**src/rtl/flit_sink.sv**
```systemverilog
// Receive-side flit endpoint: checks packet framing, counts packets/flits, and accumulates payload toggles.
// Optional FLIT_SINK_CHKSUM_EN adds a per-packet XOR checksum output (chksum).
//
// state  | meaning
// S_IDLE | between packets, waiting for HEAD
// S_BODY | inside a packet, accepting DATA until TAIL
module flit_sink #(
  parameter int DATA_W  = 67,
  parameter int TYPE_W  = 3,
  parameter int VCH_W   = 2,
  parameter int MAX_LEN = 64,
  parameter int CNT_W   = 32
) (
  input  logic              clk,
  input  logic              rst_,
  input  logic [DATA_W-1:0] idata,
  input  logic              ivalid,
  input  logic [VCH_W-1:0]  ivch,
  input  logic              clr,
  output logic [CNT_W-1:0]  pkt_cnt,
  output logic [CNT_W-1:0]  flit_cnt,
  output logic [CNT_W-1:0]  toggle_cnt,
  output logic [7:0]        last_len,
  output logic              pkt_done,
  output logic              err_seq,
  output logic              err_vch,
  output logic              err_len,
  output logic              busy
`ifdef FLIT_SINK_CHKSUM_EN
  ,
  output logic [63:0]       chksum
`endif
);

  localparam int PAY_W = DATA_W - TYPE_W;
  localparam logic [7:0] LEN_MAX = 8'(MAX_LEN);

  // Codes other than HEAD/DATA/TAIL are ignored like TYPE_NONE.
  localparam logic [TYPE_W-1:0] TYPE_NONE = TYPE_W'(0);
  localparam logic [TYPE_W-1:0] TYPE_HEAD = TYPE_W'(1);
  localparam logic [TYPE_W-1:0] TYPE_DATA = TYPE_W'(2);
  localparam logic [TYPE_W-1:0] TYPE_TAIL = TYPE_W'(3);

  typedef enum logic {S_IDLE, S_BODY} state_t;

  state_t             state_q, state_d;
  logic [7:0]         len_q, len_d;
  logic [VCH_W-1:0]   vch_q, vch_d;
  logic [PAY_W-1:0]   prev_q, prev_d;
  logic [CNT_W-1:0]   pkt_cnt_q, pkt_cnt_d;
  logic [CNT_W-1:0]   flit_cnt_q, flit_cnt_d;
  logic [CNT_W-1:0]   toggle_cnt_q, toggle_cnt_d;
  logic [7:0]         last_len_q, last_len_d;
  logic               pkt_done_q, pkt_done_d;
  logic               err_seq_q, err_seq_d;
  logic               err_vch_q, err_vch_d;
  logic               err_len_q, err_len_d;
`ifdef FLIT_SINK_CHKSUM_EN
  logic [PAY_W-1:0]   acc_q, acc_d;
  logic [63:0]        chksum_q, chksum_d;
`endif

  logic [TYPE_W-1:0]  ftype;
  logic [PAY_W-1:0]   payload;
  logic               take;
  logic               inc_flit;
  logic               inc_pkt;
  logic               set_err_len;
  logic [7:0]         last_val;
  logic [CNT_W-1:0]   tog_add;

  function automatic logic [CNT_W-1:0] sat_add(input logic [CNT_W-1:0] a,
                                               input logic [CNT_W-1:0] b);
    logic [CNT_W:0] s;
    s = {1'b0, a} + {1'b0, b};
    return s[CNT_W] ? {CNT_W{1'b1}} : s[CNT_W-1:0];
  endfunction

  always_comb begin
    ftype        = idata[DATA_W-1 -: TYPE_W];
    payload      = idata[PAY_W-1:0];
    take         = ivalid && ftype != TYPE_NONE &&
                   (ftype == TYPE_HEAD || ftype == TYPE_DATA || ftype == TYPE_TAIL);
    state_d      = state_q;
    len_d        = len_q;
    vch_d        = vch_q;
    prev_d       = prev_q;
    pkt_cnt_d    = pkt_cnt_q;
    flit_cnt_d   = flit_cnt_q;
    toggle_cnt_d = toggle_cnt_q;
    last_len_d   = last_len_q;
    err_len_d    = err_len_q;
    pkt_done_d   = 1'b0;
    err_seq_d    = 1'b0;
    err_vch_d    = 1'b0;
    inc_flit     = 1'b0;
    inc_pkt      = 1'b0;
    set_err_len  = 1'b0;
    last_val     = last_len_q;
    tog_add      = '0;

    if (take) begin
      tog_add = CNT_W'($countones(payload ^ prev_q));
      prev_d  = payload;
      case (state_q)
        S_IDLE: begin
          if (ftype == TYPE_HEAD) begin
            state_d  = S_BODY;
            len_d    = 8'd1;
            vch_d    = ivch;
            inc_flit = 1'b1;
          end else begin
            err_seq_d = 1'b1;
          end
        end
        S_BODY: begin
          err_vch_d = (ivch != vch_q);
          inc_flit  = 1'b1;
          if (ftype == TYPE_HEAD) begin
            // Unterminated packet is discarded; the new HEAD starts over.
            err_seq_d = 1'b1;
            len_d     = 8'd1;
            vch_d     = ivch;
          end else if (ftype == TYPE_DATA) begin
            if (len_q == LEN_MAX) set_err_len = 1'b1;
            else                  len_d = len_q + 8'd1;
          end else begin
            inc_pkt    = 1'b1;
            pkt_done_d = 1'b1;
            state_d    = S_IDLE;
            len_d      = 8'd0;
            if (len_q == LEN_MAX) begin
              set_err_len = 1'b1;
              last_val    = LEN_MAX;
            end else begin
              last_val    = len_q + 8'd1;
            end
          end
        end
        default: state_d = S_IDLE;
      endcase
    end

    if (clr) begin
      pkt_cnt_d    = '0;
      flit_cnt_d   = '0;
      toggle_cnt_d = '0;
      last_len_d   = '0;
      err_len_d    = 1'b0;
    end else begin
      pkt_cnt_d    = sat_add(pkt_cnt_q, CNT_W'(inc_pkt));
      flit_cnt_d   = sat_add(flit_cnt_q, CNT_W'(inc_flit));
      toggle_cnt_d = sat_add(toggle_cnt_q, tog_add);
      if (inc_pkt)     last_len_d = last_val;
      if (set_err_len) err_len_d  = 1'b1;
    end

`ifdef FLIT_SINK_CHKSUM_EN
    acc_d    = acc_q;
    chksum_d = chksum_q;
    if (take && ftype == TYPE_HEAD)
      acc_d = payload;
    else if (take && state_q == S_BODY && ftype == TYPE_DATA)
      acc_d = acc_q ^ payload;
    if (inc_pkt) chksum_d = 64'(acc_q ^ payload);
`endif
  end

  always_ff @(posedge clk or negedge rst_) begin
    if (!rst_) begin
      state_q      <= S_IDLE;
      len_q        <= '0;
      vch_q        <= '0;
      prev_q       <= '0;
      pkt_cnt_q    <= '0;
      flit_cnt_q   <= '0;
      toggle_cnt_q <= '0;
      last_len_q   <= '0;
      pkt_done_q   <= 1'b0;
      err_seq_q    <= 1'b0;
      err_vch_q    <= 1'b0;
      err_len_q    <= 1'b0;
`ifdef FLIT_SINK_CHKSUM_EN
      acc_q        <= '0;
      chksum_q     <= '0;
`endif
    end else begin
      state_q      <= state_d;
      len_q        <= len_d;
      vch_q        <= vch_d;
      prev_q       <= prev_d;
      pkt_cnt_q    <= pkt_cnt_d;
      flit_cnt_q   <= flit_cnt_d;
      toggle_cnt_q <= toggle_cnt_d;
      last_len_q   <= last_len_d;
      pkt_done_q   <= pkt_done_d;
      err_seq_q    <= err_seq_d;
      err_vch_q    <= err_vch_d;
      err_len_q    <= err_len_d;
`ifdef FLIT_SINK_CHKSUM_EN
      acc_q        <= acc_d;
      chksum_q     <= chksum_d;
`endif
    end
  end

  assign pkt_cnt    = pkt_cnt_q;
  assign flit_cnt   = flit_cnt_q;
  assign toggle_cnt = toggle_cnt_q;
  assign last_len   = last_len_q;
  assign pkt_done   = pkt_done_q;
  assign err_seq    = err_seq_q;
  assign err_vch    = err_vch_q;
  assign err_len    = err_len_q;
  assign busy       = (state_q == S_BODY);
`ifdef FLIT_SINK_CHKSUM_EN
  assign chksum     = chksum_q;
`endif

endmodule

```
**config.mk**
```make
export PLATFORM = asap7
export DESIGN_NAME = flit_sink
export DESIGN_NICKNAME = d
export VERILOG_FILES = /design/src/rtl/flit_sink.sv
export SDC_FILE = /design/constraint.sdc
export NUM_CORES = 1
export LEC_CHECK = 0
export CAP_MARGIN = 20
export CORE_AREA = 2 2 22.6 14.6
export CORNER = WC
export CTS_CLUSTER_SIZE = 16
export DETAILED_ROUTE_END_ITERATION = 16
export DIE_AREA = 0 0 24.6 16.6
export DONT_BUFFER_PORTS = 1
export PLACE_DENSITY = 0.91
export SETUP_SLACK_MARGIN = 50.0
export SLEW_MARGIN = 20
export SYNTH_ARGS = -nofsm -noshare
export SYNTH_HDL_FRONTEND = slang
export SYNTH_SLANG_ARGS = --single-unit
```
**constraint.sdc**
```tcl
# times in ps, capacitances in fF
create_clock -name clk -period 3490 [get_ports clk]
set_clock_uncertainty 20 [all_clocks]
set_input_delay 872.5 -clock clk [delete_from_list [all_inputs] [get_ports clk]]
set_output_delay 872.5 -clock clk [all_outputs]
set_load 1 [all_outputs]
```
**asap7_excerpts/config.mk**
```make
# Excerpt of asap7/config.mk
# The design's config.mk overrides what is set with ?=.
export DONT_USE_CELLS          = *x1p*_ASAP7* *xp*_ASAP7*
export DONT_USE_CELLS          += SDF* ICG*
export MIN_ROUTING_LAYER       ?= M2
export MIN_CLK_ROUTING_LAYER   ?= M4
export MAX_ROUTING_LAYER       ?= M7
```
**asap7_excerpts/tech.lef**
```lef
# Excerpt of asap7/lef/asap7_tech_1x_201209.lef
LAYER M2
  TYPE ROUTING ;
  DIRECTION HORIZONTAL ;
  WIDTH 0.018 ;
  PITCH 0.045 0.036 ;
END M2
LAYER M3
  TYPE ROUTING ;
  DIRECTION VERTICAL ;
  PITCH 0.036 ;
  WIDTH 0.018 ;
END M3
LAYER M4
  TYPE ROUTING ;
  DIRECTION HORIZONTAL ;
  PITCH 0.048 ;
  WIDTH 0.024 ;
END M4
LAYER M5
  TYPE ROUTING ;
  DIRECTION VERTICAL ;
  PITCH 0.048 ;
  WIDTH 0.024 ;
END M5
LAYER M6
  TYPE ROUTING ;
  DIRECTION HORIZONTAL ;
  PITCH 0.064 ;
  WIDTH 0.032 ;
END M6
LAYER M7
  TYPE ROUTING ;
  DIRECTION VERTICAL ;
  PITCH 0.064 ;
  WIDTH 0.032 ;
  TYPE ROUTING ;
  DIRECTION VERTICAL ;
END M7
# Excerpt of asap7/lef/asap7sc7p5t_28_R_1x_220121a.lef
SITE asap7sc7p5t
  CLASS CORE ;
  SIZE 0.054 BY 0.270 ;
END asap7sc7p5t
```
**asap7_excerpts/setRC.tcl**
```tcl
# Excerpt of asap7/setRC.tcl
# kohm/um and fF/um, for estimates until the routed wires are extracted.
set_layer_rc -layer M2 -resistance 4.62311E-02 -capacitance 1.84542E-01
set_layer_rc -layer M3 -resistance 3.63251E-02 -capacitance 1.53955E-01
set_layer_rc -layer M4 -resistance 2.03083E-02 -capacitance 1.89434E-01
set_layer_rc -layer M5 -resistance 1.93005E-02 -capacitance 1.71593E-01
set_layer_rc -layer M6 -resistance 1.18619E-02 -capacitance 1.76146E-01
set_layer_rc -layer M7 -resistance 1.25311E-02 -capacitance 1.47030E-01
set_wire_rc -signal -resistance 3.23151E-02 -capacitance 1.73323E-01
set_wire_rc -clock -resistance 5.13971E-02 -capacitance 1.44549E-01
```
**asap7_excerpts/cells.lib**
```liberty
/* Excerpt of the cell library that the flow read, with its values unchanged. Cells: for some kinds
   of gate, the type with the most instances after synthesis of the first run. It also covers part
   of the worst setup path after layout of the first run. Delay tables are given for some arcs of
   that path, cut to the rows and columns near its slews and loads. Where several tables fit an
   arc's edges, the slowest sets its delay; tables that set no delay on this path are left out. All
   files have the units and conditions of the first. Other cells, attributes and tables are omitted.
   */
/* asap7/lib/NLDM/asap7sc7p5t_AO_RVT_SS_nldm_211120.lib.gz */
library (asap7sc7p5t_AO_RVT_SS_nldm_211120) {
  delay_model : table_lookup;
  capacitive_load_unit (1,ff);
  leakage_power_unit : "1pW";
  time_unit : "1ps";
  voltage_unit : "1V";
  nom_temperature : 100;
  nom_voltage : 0.63;
  operating_conditions (PVT_0P63V_100C) {
    process : 1;
    temperature : 100;
    voltage : 0.63;
  }
  lu_table_template (delay_template_7x7_x1) {
    variable_1 : input_net_transition;
    variable_2 : total_output_net_capacitance;
  }
  cell (AO211x2_ASAP7_75t_R) {
    area : 0.23328;
    pin (Y) {
      direction : output;
      function : "(A1 * A2) + (B) + (C)";
      timing () {
        related_pin : "A1";
        timing_sense : positive_unate;
        timing_type : combinational;
        cell_rise (delay_template_7x7_x1) {
          index_1 ("40, 80");
          index_2 ("11.52, 23.04, 46.08");
          values ( \
            "86.0151, 123.389, 197.474", \
            "98.5245, 135.913, 210.046" \
          );
        }
      }
    }
    pin (A1) {
      direction : input;
      capacitance : 0.843544;
      rise_capacitance : 0.834482;
      fall_capacitance : 0.843544;
    }
    pin (A2) {
      direction : input;
      capacitance : 0.793978;
      rise_capacitance : 0.789468;
      fall_capacitance : 0.793978;
    }
    pin (B) {
      direction : input;
      capacitance : 0.768002;
      rise_capacitance : 0.759513;
      fall_capacitance : 0.768002;
    }
    pin (C) {
      direction : input;
      capacitance : 0.807729;
      rise_capacitance : 0.807729;
      fall_capacitance : 0.805662;
    }
  }
  cell (AO21x1_ASAP7_75t_R) {
    area : 0.08748;
    leakage_power () {
      value : 1595.57;
    }
    pin (Y) {
      direction : output;
      function : "(A1 * A2) + (B)";
    }
    pin (A1) {
      direction : input;
      capacitance : 0.514506;
      rise_capacitance : 0.514506;
      fall_capacitance : 0.50706;
    }
    pin (A2) {
      direction : input;
      capacitance : 0.528252;
      rise_capacitance : 0.528014;
      fall_capacitance : 0.528252;
    }
    pin (B) {
      direction : input;
      capacitance : 0.529141;
      rise_capacitance : 0.525341;
      fall_capacitance : 0.529141;
    }
  }
}
/* asap7/lib/NLDM/asap7sc7p5t_INVBUF_RVT_SS_nldm_220122.lib.gz */
library (asap7sc7p5t_INVBUF_RVT_SS_nldm_211120) {
  cell (INVx1_ASAP7_75t_R) {
    area : 0.04374;
    leakage_power () {
      value : 707.158;
    }
    pin (Y) {
      direction : output;
      function : "!A";
    }
    pin (A) {
      direction : input;
      capacitance : 0.578766;
      rise_capacitance : 0.578766;
      fall_capacitance : 0.578112;
    }
  }
}
/* asap7/lib/NLDM/asap7sc7p5t_OA_RVT_SS_nldm_211120.lib.gz */
library (asap7sc7p5t_OA_RVT_SS_nldm_211120) {
  lu_table_template (delay_template_7x7_x1) {
    variable_1 : input_net_transition;
    variable_2 : total_output_net_capacitance;
  }
  cell (OAI21x1_ASAP7_75t_R) {
    area : 0.11664;
    pin (Y) {
      direction : output;
      function : "(!A1 * !A2) + (!B)";
      timing () {
        related_pin : "A2";
        timing_sense : negative_unate;
        timing_type : combinational;
        cell_rise (delay_template_7x7_x1) {
          index_1 ("5, 10, 20, 40");
          index_2 ("1.44, 2.88, 5.76");
          values ( \
            "19.6374, 28.8024, 47.0691", \
            "20.9956, 30.1969, 48.4706", \
            "23.5581, 32.7193, 51.0865", \
            "28.2691, 37.8724, 56.1437" \
          );
        }
      }
    }
    pin (A1) {
      direction : input;
      capacitance : 1.02824;
      rise_capacitance : 1.02824;
      fall_capacitance : 1.01848;
    }
    pin (A2) {
      direction : input;
      capacitance : 0.874367;
      rise_capacitance : 0.874367;
      fall_capacitance : 0.872499;
    }
    pin (B) {
      direction : input;
      capacitance : 1.16756;
      rise_capacitance : 1.16664;
      fall_capacitance : 1.16756;
    }
  }
}
/* asap7/lib/NLDM/asap7sc7p5t_SEQ_RVT_SS_nldm_220123.lib */
library (asap7sc7p5t_SEQ_RVT_SS_nldm_220123) {
  cell (DFFASRHQNx1_ASAP7_75t_R) {
    area : 0.37908;
    leakage_power () {
      value : 4004.39;
    }
    pin (QN) {
      direction : output;
      function : "IQN";
    }
    pin (CLK) {
      direction : input;
      capacitance : 0.433982;
      rise_capacitance : 0.433982;
      fall_capacitance : 0.433396;
    }
    pin (D) {
      direction : input;
      capacitance : 0.527811;
      rise_capacitance : 0.527811;
      fall_capacitance : 0.521693;
    }
    pin (RESETN) {
      direction : input;
      capacitance : 0.704025;
      rise_capacitance : 0.704025;
      fall_capacitance : 0.701066;
    }
    pin (SETN) {
      direction : input;
      capacitance : 1.02641;
      rise_capacitance : 1.02641;
      fall_capacitance : 1.0259;
    }
    ff (IQN,IQNN) {
      clear : "!SETN";
      clocked_on : "CLK";
      next_state : "!D";
      preset : "!RESETN";
    }
  }
}
/* asap7/lib/NLDM/asap7sc7p5t_SIMPLE_RVT_SS_nldm_211120.lib.gz */
library (asap7sc7p5t_SIMPLE_RVT_SS_nldm_211120) {
  lu_table_template (delay_template_7x7_x1) {
    variable_1 : input_net_transition;
    variable_2 : total_output_net_capacitance;
  }
  cell (AND2x2_ASAP7_75t_R) {
    area : 0.08748;
    pin (Y) {
      direction : output;
      function : "(A * B)";
      timing () {
        related_pin : "A";
        timing_sense : positive_unate;
        timing_type : combinational;
        cell_rise (delay_template_7x7_x1) {
          index_1 ("40, 80, 160");
          index_2 ("5.76, 11.52");
          values ( \
            "52.8431, 71.8235", \
            "60.8046, 79.8156", \
            "71.9783, 91.0546" \
          );
        }
      }
    }
    pin (A) {
      direction : input;
      capacitance : 0.447496;
      rise_capacitance : 0.447496;
      fall_capacitance : 0.437154;
    }
    pin (B) {
      direction : input;
      capacitance : 0.490388;
      rise_capacitance : 0.489888;
      fall_capacitance : 0.490388;
    }
  }
  cell (FAx1_ASAP7_75t_R) {
    area : 0.20412;
    pin (CON) {
      direction : output;
      function : "(!A * !B) + (!A * !CI) + (!B * !CI)";
    }
    pin (SN) {
      direction : output;
      function : "(A * B * !CI) + (A * !B * CI) + (!A * B * CI) + (!A * !B * !CI)";
      timing () {
        related_pin : "CI";
        timing_sense : positive_unate;
        timing_type : combinational;
        when : "(A * !B)";
        cell_rise (delay_template_7x7_x1) {
          index_1 ("20, 40");
          index_2 ("1.44, 2.88, 5.76");
          values ( \
            "74.9133, 114.693, 193.98", \
            "81.4707, 121.712, 200.297" \
          );
        }
      }
    }
    pin (A) {
      direction : input;
      capacitance : 1.68142;
      rise_capacitance : 1.68142;
      fall_capacitance : 1.67812;
    }
    pin (B) {
      direction : input;
      capacitance : 1.83977;
      rise_capacitance : 1.83875;
      fall_capacitance : 1.83977;
    }
    pin (CI) {
      direction : input;
      capacitance : 1.3961;
      rise_capacitance : 1.3915;
      fall_capacitance : 1.3961;
    }
  }
  cell (OR4x1_ASAP7_75t_R) {
    area : 0.10206;
    pin (Y) {
      direction : output;
      function : "(A) + (B) + (C) + (D)";
      timing () {
        related_pin : "D";
        timing_sense : positive_unate;
        timing_type : combinational;
        cell_rise (delay_template_7x7_x1) {
          index_1 ("40, 80, 160");
          index_2 ("0.72, 1.44");
          values ( \
            "32.9523, 38.0242", \
            "41.9058, 47.0199", \
            "54.1391, 59.4139" \
          );
        }
      }
    }
    pin (A) {
      direction : input;
      capacitance : 0.553988;
      rise_capacitance : 0.553988;
      fall_capacitance : 0.55117;
    }
    pin (B) {
      direction : input;
      capacitance : 0.50988;
      rise_capacitance : 0.503481;
      fall_capacitance : 0.50988;
    }
    pin (C) {
      direction : input;
      capacitance : 0.505853;
      rise_capacitance : 0.497947;
      fall_capacitance : 0.505853;
    }
    pin (D) {
      direction : input;
      capacitance : 0.524946;
      rise_capacitance : 0.515291;
      fall_capacitance : 0.524946;
    }
  }
  cell (XNOR2x2_ASAP7_75t_R) {
    area : 0.16038;
    leakage_power () {
      value : 3279.96;
    }
    pin (Y) {
      direction : output;
      function : "(A * B) + (!A * !B)";
    }
    pin (A) {
      direction : input;
      capacitance : 0.902191;
      rise_capacitance : 0.901377;
      fall_capacitance : 0.902191;
    }
    pin (B) {
      direction : input;
      capacitance : 0.858791;
      rise_capacitance : 0.858791;
      fall_capacitance : 0.773648;
    }
  }
  cell (XOR2x2_ASAP7_75t_R) {
    area : 0.16038;
    pin (Y) {
      direction : output;
      function : "(A * !B) + (!A * B)";
      timing () {
        related_pin : "B";
        timing_sense : negative_unate;
        timing_type : combinational;
        when : "A";
        cell_rise (delay_template_7x7_x1) {
          index_1 ("20, 40");
          index_2 ("1.44, 2.88");
          values ( \
            "53.2917, 59.2748", \
            "59.9333, 65.8999" \
          );
        }
      }
    }
    pin (A) {
      direction : input;
      capacitance : 0.847255;
      rise_capacitance : 0.783507;
      fall_capacitance : 0.847255;
    }
    pin (B) {
      direction : input;
      capacitance : 0.901156;
      rise_capacitance : 0.901156;
      fall_capacitance : 0.893152;
    }
  }
}
```
Use of the excerpt's cells after synthesis of the first run
Cells by type: INVx1 (number 211, area 9.229 um^2); DFFASRHQNx1 (number 183, area 69.372 um^2); XNOR2x2 (number 135, area 21.651 um^2); AO21x1 (number 88, area 7.698 um^2); FAx1 (number 55, area 11.227 um^2); OR4x1 (number 32, area 3.266 um^2); OAI21x1 (number 24, area 2.799 um^2); XOR2x2 (number 14, area 2.245 um^2); AND2x2 (number 14, area 1.225 um^2); AO211x2 (number 2, area 0.467 um^2); other types (28) (number 435, area 43.303 um^2); total (number 1193, area 172.481 um^2).

Worst setup path after layout of the first run, arc by arc
Extracted parasitics: loads include the wires, and delays are computed at the effective capacitance, not at the whole load.

Path type: input-to-reg. Arrival at the input port: 872.5 ps.

Arc by arc: XNOR2x2 (pins B->Y, edges rise->fall, wire delay to the input 0.2 ps, slew at the input 0.6 ps, fanout 1, load capacitance 1.94 fF, arc delay 51.8 ps); FAx1 (pins B->CON, edges fall->rise, wire delay to the input 0.1 ps, slew at the input 22.0 ps, fanout 2, load capacitance 2.54 fF, arc delay 59.8 ps); FAx1 (pins CON->SN, edges rise->fall, wire delay to the input 0.0 ps, slew at the input 101.5 ps, fanout 1, load capacitance 0.64 fF, arc delay 33.8 ps); INVx1 (pins A->Y, edges fall->rise, wire delay to the input 0.0 ps, slew at the input 39.7 ps, fanout 1, load capacitance 1.99 fF, arc delay 30.5 ps); FAx1 (pins B->CON, edges rise->fall, wire delay to the input 0.2 ps, slew at the input 38.4 ps, fanout 2, load capacitance 2.10 fF, arc delay 45.9 ps); FAx1 (pins CON->SN, edges fall->rise, wire delay to the input 0.0 ps, slew at the input 68.3 ps, fanout 1, load capacitance 0.82 fF, arc delay 35.0 ps); INVx1 (pins A->Y, edges rise->fall, wire delay to the input 0.1 ps, slew at the input 70.9 ps, fanout 1, load capacitance 2.35 fF, arc delay 37.1 ps); FAx1 (pins B->CON, edges fall->rise, wire delay to the input 0.3 ps, slew at the input 41.1 ps, fanout 1, load capacitance 0.63 fF, arc delay 40.4 ps); INVx1 (pins A->Y, edges rise->fall, wire delay to the input 0.0 ps, slew at the input 54.9 ps, fanout 1, load capacitance 1.88 fF, arc delay 29.7 ps); FAx1 (pins B->CON, edges fall->rise, wire delay to the input 0.1 ps, slew at the input 32.5 ps, fanout 2, load capacitance 2.81 fF, arc delay 66.4 ps); FAx1 (pins CON->SN, edges rise->fall, wire delay to the input 0.0 ps, slew at the input 121.0 ps, fanout 1, load capacitance 0.68 fF, arc delay 36.7 ps); INVx1 (pins A->Y, edges fall->rise, wire delay to the input 0.1 ps, slew at the input 54.0 ps, fanout 1, load capacitance 1.67 fF, arc delay 31.8 ps); [8 not listed]; FAx1 (pins CI->SN, edges rise->rise, wire delay to the input 0.2 ps, slew at the input 38.5 ps, fanout 5, load capacitance 4.30 fF, arc delay 159.3 ps); XNOR2x2 (pins B->Y, edges rise->fall, wire delay to the input 0.5 ps, slew at the input 209.8 ps, fanout 2, load capacitance 2.69 fF, arc delay 90.8 ps); XOR2x2 (pins B->Y, edges fall->rise, wire delay to the input 0.2 ps, slew at the input 28.7 ps, fanout 1, load capacitance 0.65 fF, arc delay 52.9 ps); AND2x2 (pins B->Y, edges rise->rise, wire delay to the input 0.1 ps, slew at the input 17.1 ps, fanout 2, load capacitance 2.92 fF, arc delay 37.6 ps); FAx1 (pins B->CON, edges rise->fall, wire delay to the input 0.1 ps, slew at the input 33.2 ps, fanout 3, load capacitance 2.11 fF, arc delay 44.2 ps); AO21x1 (pins A1->Y, edges fall->fall, wire delay to the input 0.1 ps, slew at the input 65.4 ps, fanout 1, load capacitance 1.22 fF, arc delay 48.9 ps); OA31x2 (pins A3->Y, edges fall->fall, wire delay to the input 0.1 ps, slew at the input 22.4 ps, fanout 1, load capacitance 1.12 fF, arc delay 39.5 ps); OAI21x1 (pins A2->Y, edges fall->rise, wire delay to the input 0.1 ps, slew at the input 18.6 ps, fanout 3, load capacitance 2.73 fF, arc delay 31.3 ps); AO211x2 (pins A1->Y, edges rise->rise, wire delay to the input 0.3 ps, slew at the input 50.6 ps, fanout 15, load capacitance 12.75 fF, arc delay 91.5 ps); AND2x2 (pins A->Y, edges rise->rise, wire delay to the input 4.3 ps, slew at the input 105.0 ps, fanout 15, load capacitance 10.37 fF, arc delay 77.7 ps); OR4x1 (pins D->Y, edges rise->rise, wire delay to the input 4.3 ps, slew at the input 87.5 ps, fanout 1, load capacitance 0.64 fF, arc delay 42.5 ps); AND3x1 (pins C->Y, edges rise->rise, wire delay to the input 0.0 ps, slew at the input 18.0 ps, fanout 1, load capacitance 0.59 fF, arc delay 35.9 ps).

Arrival: 2458.3 ps. Required time: 3557.4 ps. Slack: 1099.1 ps.

==> results of run 1 <==
[path summary, 6_finish.rpt]
check	from	to	slack (ps)	cells past startpoint
worst min register to register	toggle_cnt[31]	toggle_cnt[31]	72	1
min in group asynchronous	rst_	prev_q[35]	691	0
max in group asynchronous	rst_	toggle_cnt[17]	2610	1
worst max register to register	prev_q[1]	toggle_cnt[30]	1738	27
worst max-delay path	idata[1]	toggle_cnt[30]	1099	27
worst min-delay path	toggle_cnt[31]	toggle_cnt[31]	72	1
[cell usage after synthesis]
library cell,count
AND2x2,14
AND3x1,19
AND4x1,2
AND5x1,2
AO211x2,2
AO21x1,88
AO221x1,2
AO22x1,2
AO31x2,1
AO32x1,1
AOI211x1,1
AOI21x1,68
AOI221x1,2
BUFx12f,2
BUFx2,41
BUFx3,4
BUFx6f,3
DFFASRHQNx1,183
FAx1,55
INVx1,211
MAJx2,5
NAND2x1,29
NAND3x1,1
NOR2x1,88
NOR3x1,7
OA211x2,12
OA21x2,40
OA22x2,1
OA31x2,3
OAI21x1,24
OAI22x1,3
OR2x2,26
OR3x1,61
OR4x1,32
OR5x1,8
TIEHIx1,1
XNOR2x2,135
XOR2x2,14
[through the flow]
stage	area, sq um	hold WS (ps)	std cells
5_1_grt	184.7	74.66	1451
4_1_cts	184.2	71.33	1450
6_report	184.7	71.98	1451
3_3_place_gp	179.2	70.55	1421
3_5_place_dp	179.2	71.14	1421
2_1_floorplan	180.4	66.13	1375
[worst reg2reg max path, delay by kind of cell, from the launching register on]
family / cells / stage delay [ps]
buf+inv: 7 / 224
xor+xnor: 3 / 211
compound gates: 4 / 212
fa+ha+maj: 9 / 751
simple gates: 4 / 202
flops: 1 / 97
[flip-flops by register name, summed over array words and instances (netlist names)]
name        count
toggle_cnt     32
pkt_cnt        32
vch_q           2
len_q           8
err_vch         1
last_len        8
pkt_done        1
prev_q         64
busy            1
err_len         1
err_seq         1
flit_cnt       32
[cells by family after synthesis]
kind of cell | Yosys count
AND/OR/NAND/NOR | 289
buffers and inverters | 261
AO/OA/AOI/OAI | 250
flip-flops | 183
XOR/XNOR | 149
adder cells (fa/ha/maj) | 60
other | 1
[routing by layer]
layer,wire length [microns],vias up
M4,535,178
M3,1563,936
M7,0,-
M6,0,0
M2,1163,6213
M5,178,0
M1,-,3821
[cell type report]
type	count	area, sq um	area share (%)
multi-input combinational	748	89.54	48.49
clock buffer	24	4.636	2.511
tap	92	2.683	1.453
timing repair buffer	5	0.7727	0.4185
tie	183	8.004	4.335
sequential	183	69.37	37.57
clock inverter	5	0.4082	0.2211
inverter	211	9.244	5.006
==> impl_metrics.yaml, run 1 <==
clock_tree:
  clock-sinks: 183
  post_cts.repair.setup_buffers: 0
  cts-htree-levels: 4
  clock_latency_ps: 129
  numCtsBuffers: 17
  clkTransAtPathRegs_ps: 24
  cts_resized: 0
  cts_tree: "done"
  clockBufferDepth: 2
  cts_hold_buf: 0
  cts_root_buffer: "BUFx4"
logic_synthesis:
  ys_types: 38
  synth-xor-area-share_pct: 13.85
  synth_area_leaders: "DFFASRHQNx1, XNOR2x2, FAx1, INVx1, AOI21x1"
  avgSynthCellArea_sq_um: 0.1446
  synth.top_cell.area_share_pct: 40.22
  yosysWarnings: 1
  synth_area_leader_cell: "DFFASRHQNx1"
  netlist_area_sq_um: 172.5
  synth_compound_area_share_pct: 15.71
  synth-simple-area-share_pct: 15.45
  netlist_instances: 1193
  synth_comb_area_leader: "compound AO/OA/AOI/OAI gates"
  ys_ff_latch: 183
  ys_seq_area_share_pct: 40.22
  synth_fa_ha_area_share_pct: 6.889
global_route:
  gr-usage-all-layers_pct: 10.21
  grt.m4_usage_pct: 4.874
  overflow: 0
  grt_pass1_vias: 10010
  grt_max_degree: 184
  gr-max-usage-layer: "M2"
  grtUsagem2_pct: 24.06
  grtUsagem3_pct: 18.18
  grt_pass1_wl_microns: 5400
outcome:
  status: "complete, no violations"
critical_path:
  cp-start-kind: "input port"
  cp_max_fo: 15
  critical_path_required_ps: 3557
  critical-path-slowest-cell: "FAx1"
  crit_path_frequent_cell: "FAx1"
  critPathCaptureType: "register"
  cpLargestDelayFamily: "adder cells"
  worstPathArrival_ps: 2458
  critical_path_class: "in -> reg"
  cpPeakStageDelay_ps: 159
  worst-path-buf-inv: 7
die:
  die_area_sq_um: 408.4
  rows: 46
  core_area_sq_um: 254.9
  start_util_pct: 67.68
  ioPinCount: 182
  die_w_microns: 24.60
  die_y_microns: 16.60
sta:
  setup_viol: 0
  grt_setup_unrepaired: "no"
  max-slew-margin-rel_pct: 21.82
  period_share_pct: 68.51
  fmax_mhz: 418.3
  fin_crit_ps: 2391
  hold_violations: 0
  tightest_slew_ps: 250.2
  setup_slack_ps: 1099
  setup-tns-final_ps: 0
  maxSlewViolCount: 0
detailed_routing:
  wl_per_cell_microns: 2.371
  drc: 0
  via_per_inst: 7.683
  ant_nets: 0
  first_iter_violations: 372
  vias: 11150
  drt_wl_total_microns: 3441
  drtPass1Iterations: 4
cells_and_area:
  fillers: 1207
  nets: 1477
  fin_util_pct: 72.45
  final_cell_mix: "INVx1, DFFASRHQNx1, TIEHIx1"
  final_common_cell: "INVx1"
  diodes: 0
  drive_gt1_share_pct: 21.19
  area_delta_synth_final_pct: 7.059
place:
  dp_slack_ps: 993.9
  port_buffers: 0
  dp_hpwl_microns: 2667
  gp_congestion: 0.5929
run:
  cap_violations: 0
hold_path:
  min_path_type: "reg -> reg"
Power of run 1 is not shown: default switching activity piles up to over one toggle a cycle in this logic, so the estimate is an artifact.
==> run 2: changes to the inputs <==
CORE_AREA = 2 2 23.3 15.1   (was 2 2 22.6 14.6)
DIE_AREA = 0 0 25.3 17.1   (was 0 0 24.6 16.6)
PLACE_DENSITY = 0.86   (was 0.91)
clock period = 2420 ps   (was 3490 ps; I/O delays follow)
==> run 2 against run 1 <==
  * Wire length is 2.3% higher
  * Utilization is 3.4 points lower
  * Die area is 5.9% higher
  * Setup slack worse by 810 ps
  * Critical path depth is 2 higher
  * Clock-buffer cell count stayed put
  * Cell area is 0.70% higher
  * Global-route usage is 0.56 points lower
  * Non-clock buffer count is 4 higher
  * Via count is 0.92% lower
  * Flip-flop and latch count stayed put
==> impl_metrics.yaml, run 2 (synthesized netlist as in run 1, its figures left out) <==
global_route:
  overflow: 0
  grt_pass1_wl_microns: 5362
  grt_pass1_vias: 9842
  grt_max_degree: 184
  gr-usage-all-layers_pct: 9.649
clock_tree:
  cts-htree-levels: 4
  cts_root_buffer: "BUFx4"
  cts_tree: "done"
  numCtsBuffers: 17
  clock-sinks: 183
  clock_latency_ps: 129
  clkTransAtPathRegs_ps: 28
  clockBufferDepth: 2
  cts_resized: 0
  post_cts.repair.setup_buffers: 0
  cts_hold_buf: 0
detailed_routing:
  wl_m2_microns: 1190
  top_layer_used: "M5"
  wl_per_cell_microns: 2.410
  drtPass1Iterations: 4
  wl_m4_microns: 538
  drc: 0
  drt_wl_total_microns: 3519
  via_per_inst: 7.565
  wl_m3_microns: 1585
  first_iter_violations: 375
  vias: 11050
  ant_nets: 0
critical_path:
  cp-start-kind: "input port"
  cp_max_fo: 15
  critical_path_class: "in -> reg"
  critical_path_required_ps: 2487
  worstPathArrival_ps: 2197
  critical-path-slowest-cell: "FAx1"
  crit_path_frequent_cell: "FAx1"
  critPathCaptureType: "register"
  cpPeakStageDelay_ps: 124
run:
  cap_violations: 0
place:
  dp_hpwl_microns: 2710
  port_buffers: 0
  placed_area_sq_um: 179.8
  gp_congestion: 0.5848
  placed_cells: 1426
cells_and_area:
  fillers: 1268
  fin_cells: 1460
  diodes: 0
  final_common_cell: "INVx1"
  area_delta_synth_final_pct: 7.811
  fin_area_sq_um: 186.0
  final_cell_mix: "INVx1, DFFASRHQNx1, TIEHIx1"
  drive_gt1_share_pct: 21.60
  largest-register: "prev_q"
  nets: 1481
  largest_reg_flops: 64
sta:
  maxSlewViolCount: 0
  setup-tns-final_ps: 0
  max-slew-margin-rel_pct: 26.75
  fmax_mhz: 469.4
  grt_setup_unrepaired: "no"
  tightest_slew_ps: 234.4
  hold_violations: 0
  fin_crit_ps: 2130
  setup_viol: 0
  period_share_pct: 88.03
  hold_ws_ps: 72.08
die:
  core_area_sq_um: 269.3
  start_util_pct: 64.05
  die_w_microns: 25.30
  ioPinCount: 182
  die_y_microns: 17.10
  rows: 47
  die_area_sq_um: 432.6
hold_path:
  min_path_type: "reg -> reg"
outcome:
  status: "complete, no violations"
==> run 2: cell type report <==
type	instances	area (sq um)	share of cell area, %
clock buffers	24	4.374	2.352
clock inverters	8	0.9331	0.5018
inverters	211	9.244	4.971
multi-input cells	748	89.54	48.15
flip-flops and latches	183	69.37	37.31
well taps	94	2.741	1.474
tie cells	183	8.004	4.305
repair buffers	9	1.750	0.9409
==> run 2: final timing paths <==
check	slack, ps	from	cells after the start	endpoint
setup / recovery	290	idata[43]	29	toggle_cnt[29]
hold / removal	72	flit_cnt[31]	1	flit_cnt[31]
setup reg to reg	663	prev_q[1]	27	toggle_cnt[29]
hold reg to reg	72	flit_cnt[31]	1	flit_cnt[31]
max in group asynchronous	1783	rst_	2	pkt_cnt[15]
min in group asynchronous	453	rst_	1	flit_cnt[6]
==> run 2: worst max-delay path: cells and delay by family <==
family          cells  cell delay [ps]
simple gates        6              285
compound gates      3              168
buf+inv             8              256
xor+xnor            1               52
fa+ha+maj          11              825
==> run 2: per-layer routing <==
metal	track usage, %	up-vias
M1	-	3833
M2	22.48	6156
M3	17.13	889
M4	4.652	167
M5	3.598	0
M6	0	0
M7	0	-
==> run 2: through the flow <==
step           setup WS [ps]  utilization, %
2_1_floorplan          290.5               -
4_1_cts                300.1           68.72
3_5_place_dp           186.2           66.75
3_3_place_gp           222.7           66.56
5_1_grt                209.3           69.05
6_report               289.8           69.05
Power of run 2 is left out for the same reason.
==> run 3: changes to the inputs <==
BUFFER_PORTS_ARGS = -buffer_cell BUFx3_ASAP7_75t_R   (was default)
CORE_AREA = 2 2 24.2 15.6   (was 2 2 23.3 15.1)
DIE_AREA = 0 0 26.2 17.6   (was 0 0 25.3 17.1)
DONT_BUFFER_PORTS = default   (was 1)
MAX_ROUTING_LAYER = M5   (was default)
==> run 3 against run 2 <==
  * Utilization increased by 0.46 points
  * Clock-buffer cell count decreased by 1
  * Fmax decreased by 1.9%
  * Global-route usage increased by 3.0 points
  * Cell count increased by 13%
  * Sequential share of layout area decreased by 3.2 points
  * Critical path depth decreased by 3
  * Wire length increased by 3.8%
  * Die area increased by 6.6%
  * Non-clock buffer count increased by 181
  * Setup slack got worse by 42 ps
  * Critical endpoint is now toggle_cnt[30]
  * Highest routed layer unchanged
==> impl_metrics.yaml, run 3 (synthesized netlist as in run 1, its figures left out) <==
outcome:
  status: "complete, no violations"
sta:
  period_share_pct: 89.76
  hold_violations: 0
  setup_viol: 0
  setup_slack_ps: 247.8
  max-slew-margin-rel_pct: 19.31
  tightest_slew_ps: 258.2
  grt_setup_unrepaired: "no"
  setup-tns-final_ps: 0
  fmax_mhz: 460.4
  fin_crit_ps: 2172
  maxSlewViolCount: 0
cells_and_area:
  drive_gt1_share_pct: 30.77
  largest_reg_flops: 64
  multi_input_area_sq_um: 89.54
  diodes: 0
  fillers: 1416
  nets: 1662
  final_common_cell: "INVx1"
  seqCellArea_sq_um: 69.37
  largest-register: "prev_q"
  area_delta_synth_final_pct: 18.04
  final_cell_mix: "INVx1, DFFASRHQNx1, TIEHIx1"
critical_path:
  regToRegEndpoint: "toggle_cnt[30]"
  r2r-start: "prev_q[7]"
  critPathCaptureType: "register"
  critical_path_required_ps: 2470
  r2r_cells: 22
  startpoint: "idata[1]"
  critical_path_class: "in -> reg"
  cp-start-kind: "input port"
  ff2ff_setup_slack_ps: 655
  cp_max_fo: 15
  worstPathArrival_ps: 2223
die:
  core_area_sq_um: 292.9
  die_area_sq_um: 461.1
  die_y_microns: 17.60
  rows: 49
  start_util_pct: 58.88
  ioPinCount: 182
  die_w_microns: 26.20
detailed_routing:
  drt_wl_total_microns: 3653
  wl_m2_microns: 1257
  drc: 0
  vias: 11840
  wl_per_cell_microns: 2.221
  top_layer_used: "M5"
  via_per_inst: 7.197
  drtPass1Iterations: 4
  ant_nets: 0
  wl_m3_microns: 1688
  wl_m4_microns: 486
  first_iter_violations: 287
clock_tree:
  cts_hold_buf: 0
  clock_latency_ps: 117
  numCtsBuffers: 17
  cts-htree-levels: 4
  cts_tree: "done"
  cts_resized: 0
  post_cts.repair.setup_buffers: 0
  cts_root_buffer: "BUFx8"
  clkTransAtPathRegs_ps: 21
  clockBufferDepth: 2
  clock-sinks: 183
place:
  dp_hpwl_microns: 2841
  dp_slack_ps: 139.3
  port_buffers: 181
  gp_congestion: 0.6295
hold_path:
  hp-start: "flit_cnt[31]"
  holdPathEnd: "flit_cnt[31]"
  min_path_type: "reg -> reg"
  holdPathStages: 1
global_route:
  grt_pass1_vias: 10970
  gr-usage-all-layers_pct: 12.62
  grt_max_degree: 85
  grt_pass1_wl_microns: 5719
  overflow: 0
run:
  cap_violations: 0
==> run 3: changes by cell type in the layout (fill, tap and decap cells not counted), moves of 2 or more <==
| cell | change |
|---|---|
| BUFx16f | +16 |
| INVx4 | -2 |
| BUFx5 | +2 |
| BUFx8 | +2 |
| INVx6 | +4 |
| BUFx10 | -13 |
| BUFx24 | -2 |
| BUFx3 | +178 |
==> run 3: layout make-up <==
type	count	area share, %
tap	98	1.404
inverter	211	4.540
timing repair buffer	190	8.314
sequential	183	34.07
tie	183	3.932
clock buffer	23	3.194
multi-input combinational	748	43.98
clock inverter	9	0.5657
==> run 3: per-stage QoR <==
step | utilization [%] | cells | instance area, sq um | hold WS (ps)
global placement | 66.77 | 1611 | 195.6 | 70.23
finish | 69.51 | 1645 | 203.6 | 72.15
CTS | 69.39 | 1643 | 203.2 | 72.43
global route | 69.51 | 1645 | 203.6 | 78.12
floorplan | - | 1375 | 180.4 | 66.13
detailed placement | 66.77 | 1611 | 195.6 | 72.41
==> run 3: how the worst max path moves through the flow <==
stage                           to  slack [ps]  depth (start not counted)
floorplan           toggle_cnt[17]         290                         27
global placement    toggle_cnt[30]         198                         25
detailed placement  toggle_cnt[30]         139                         30
CTS                 toggle_cnt[30]         249                         30
global route        toggle_cnt[29]         152                         30
finish              toggle_cnt[30]         248                         26
==> run 3: per-layer routing <==
metal | up-vias | track usage (%)
M3 | 898 | 18.00
M7 | - | -
M6 | 0 | -
M1 | 4194 | -
M4 | 177 | 3.858
M2 | 6570 | 22.24
M5 | 0 | 3.740
==> run 3: worst max-delay path, cell delays in order <==
cell,delay (ps)
BUFx3,21
XNOR2x2,56
FAx1,96
INVx1,30
FAx1,80
INVx1,37
FAx1,44
INVx1,33
FAx1,70
FAx1,122
FAx1,73
INVx1,34
FAx1,138
INVx1,30
FAx1,154
XNOR2x2,89
XOR2x2,52
AND2x2,38
FAx1,45
OR2x2,46
OA31x2,42
OAI21x1,30
AO211x2,93
AND2x2,80
OR4x1,42
AND3x1,39
Power of run 3 is left out for the same reason.
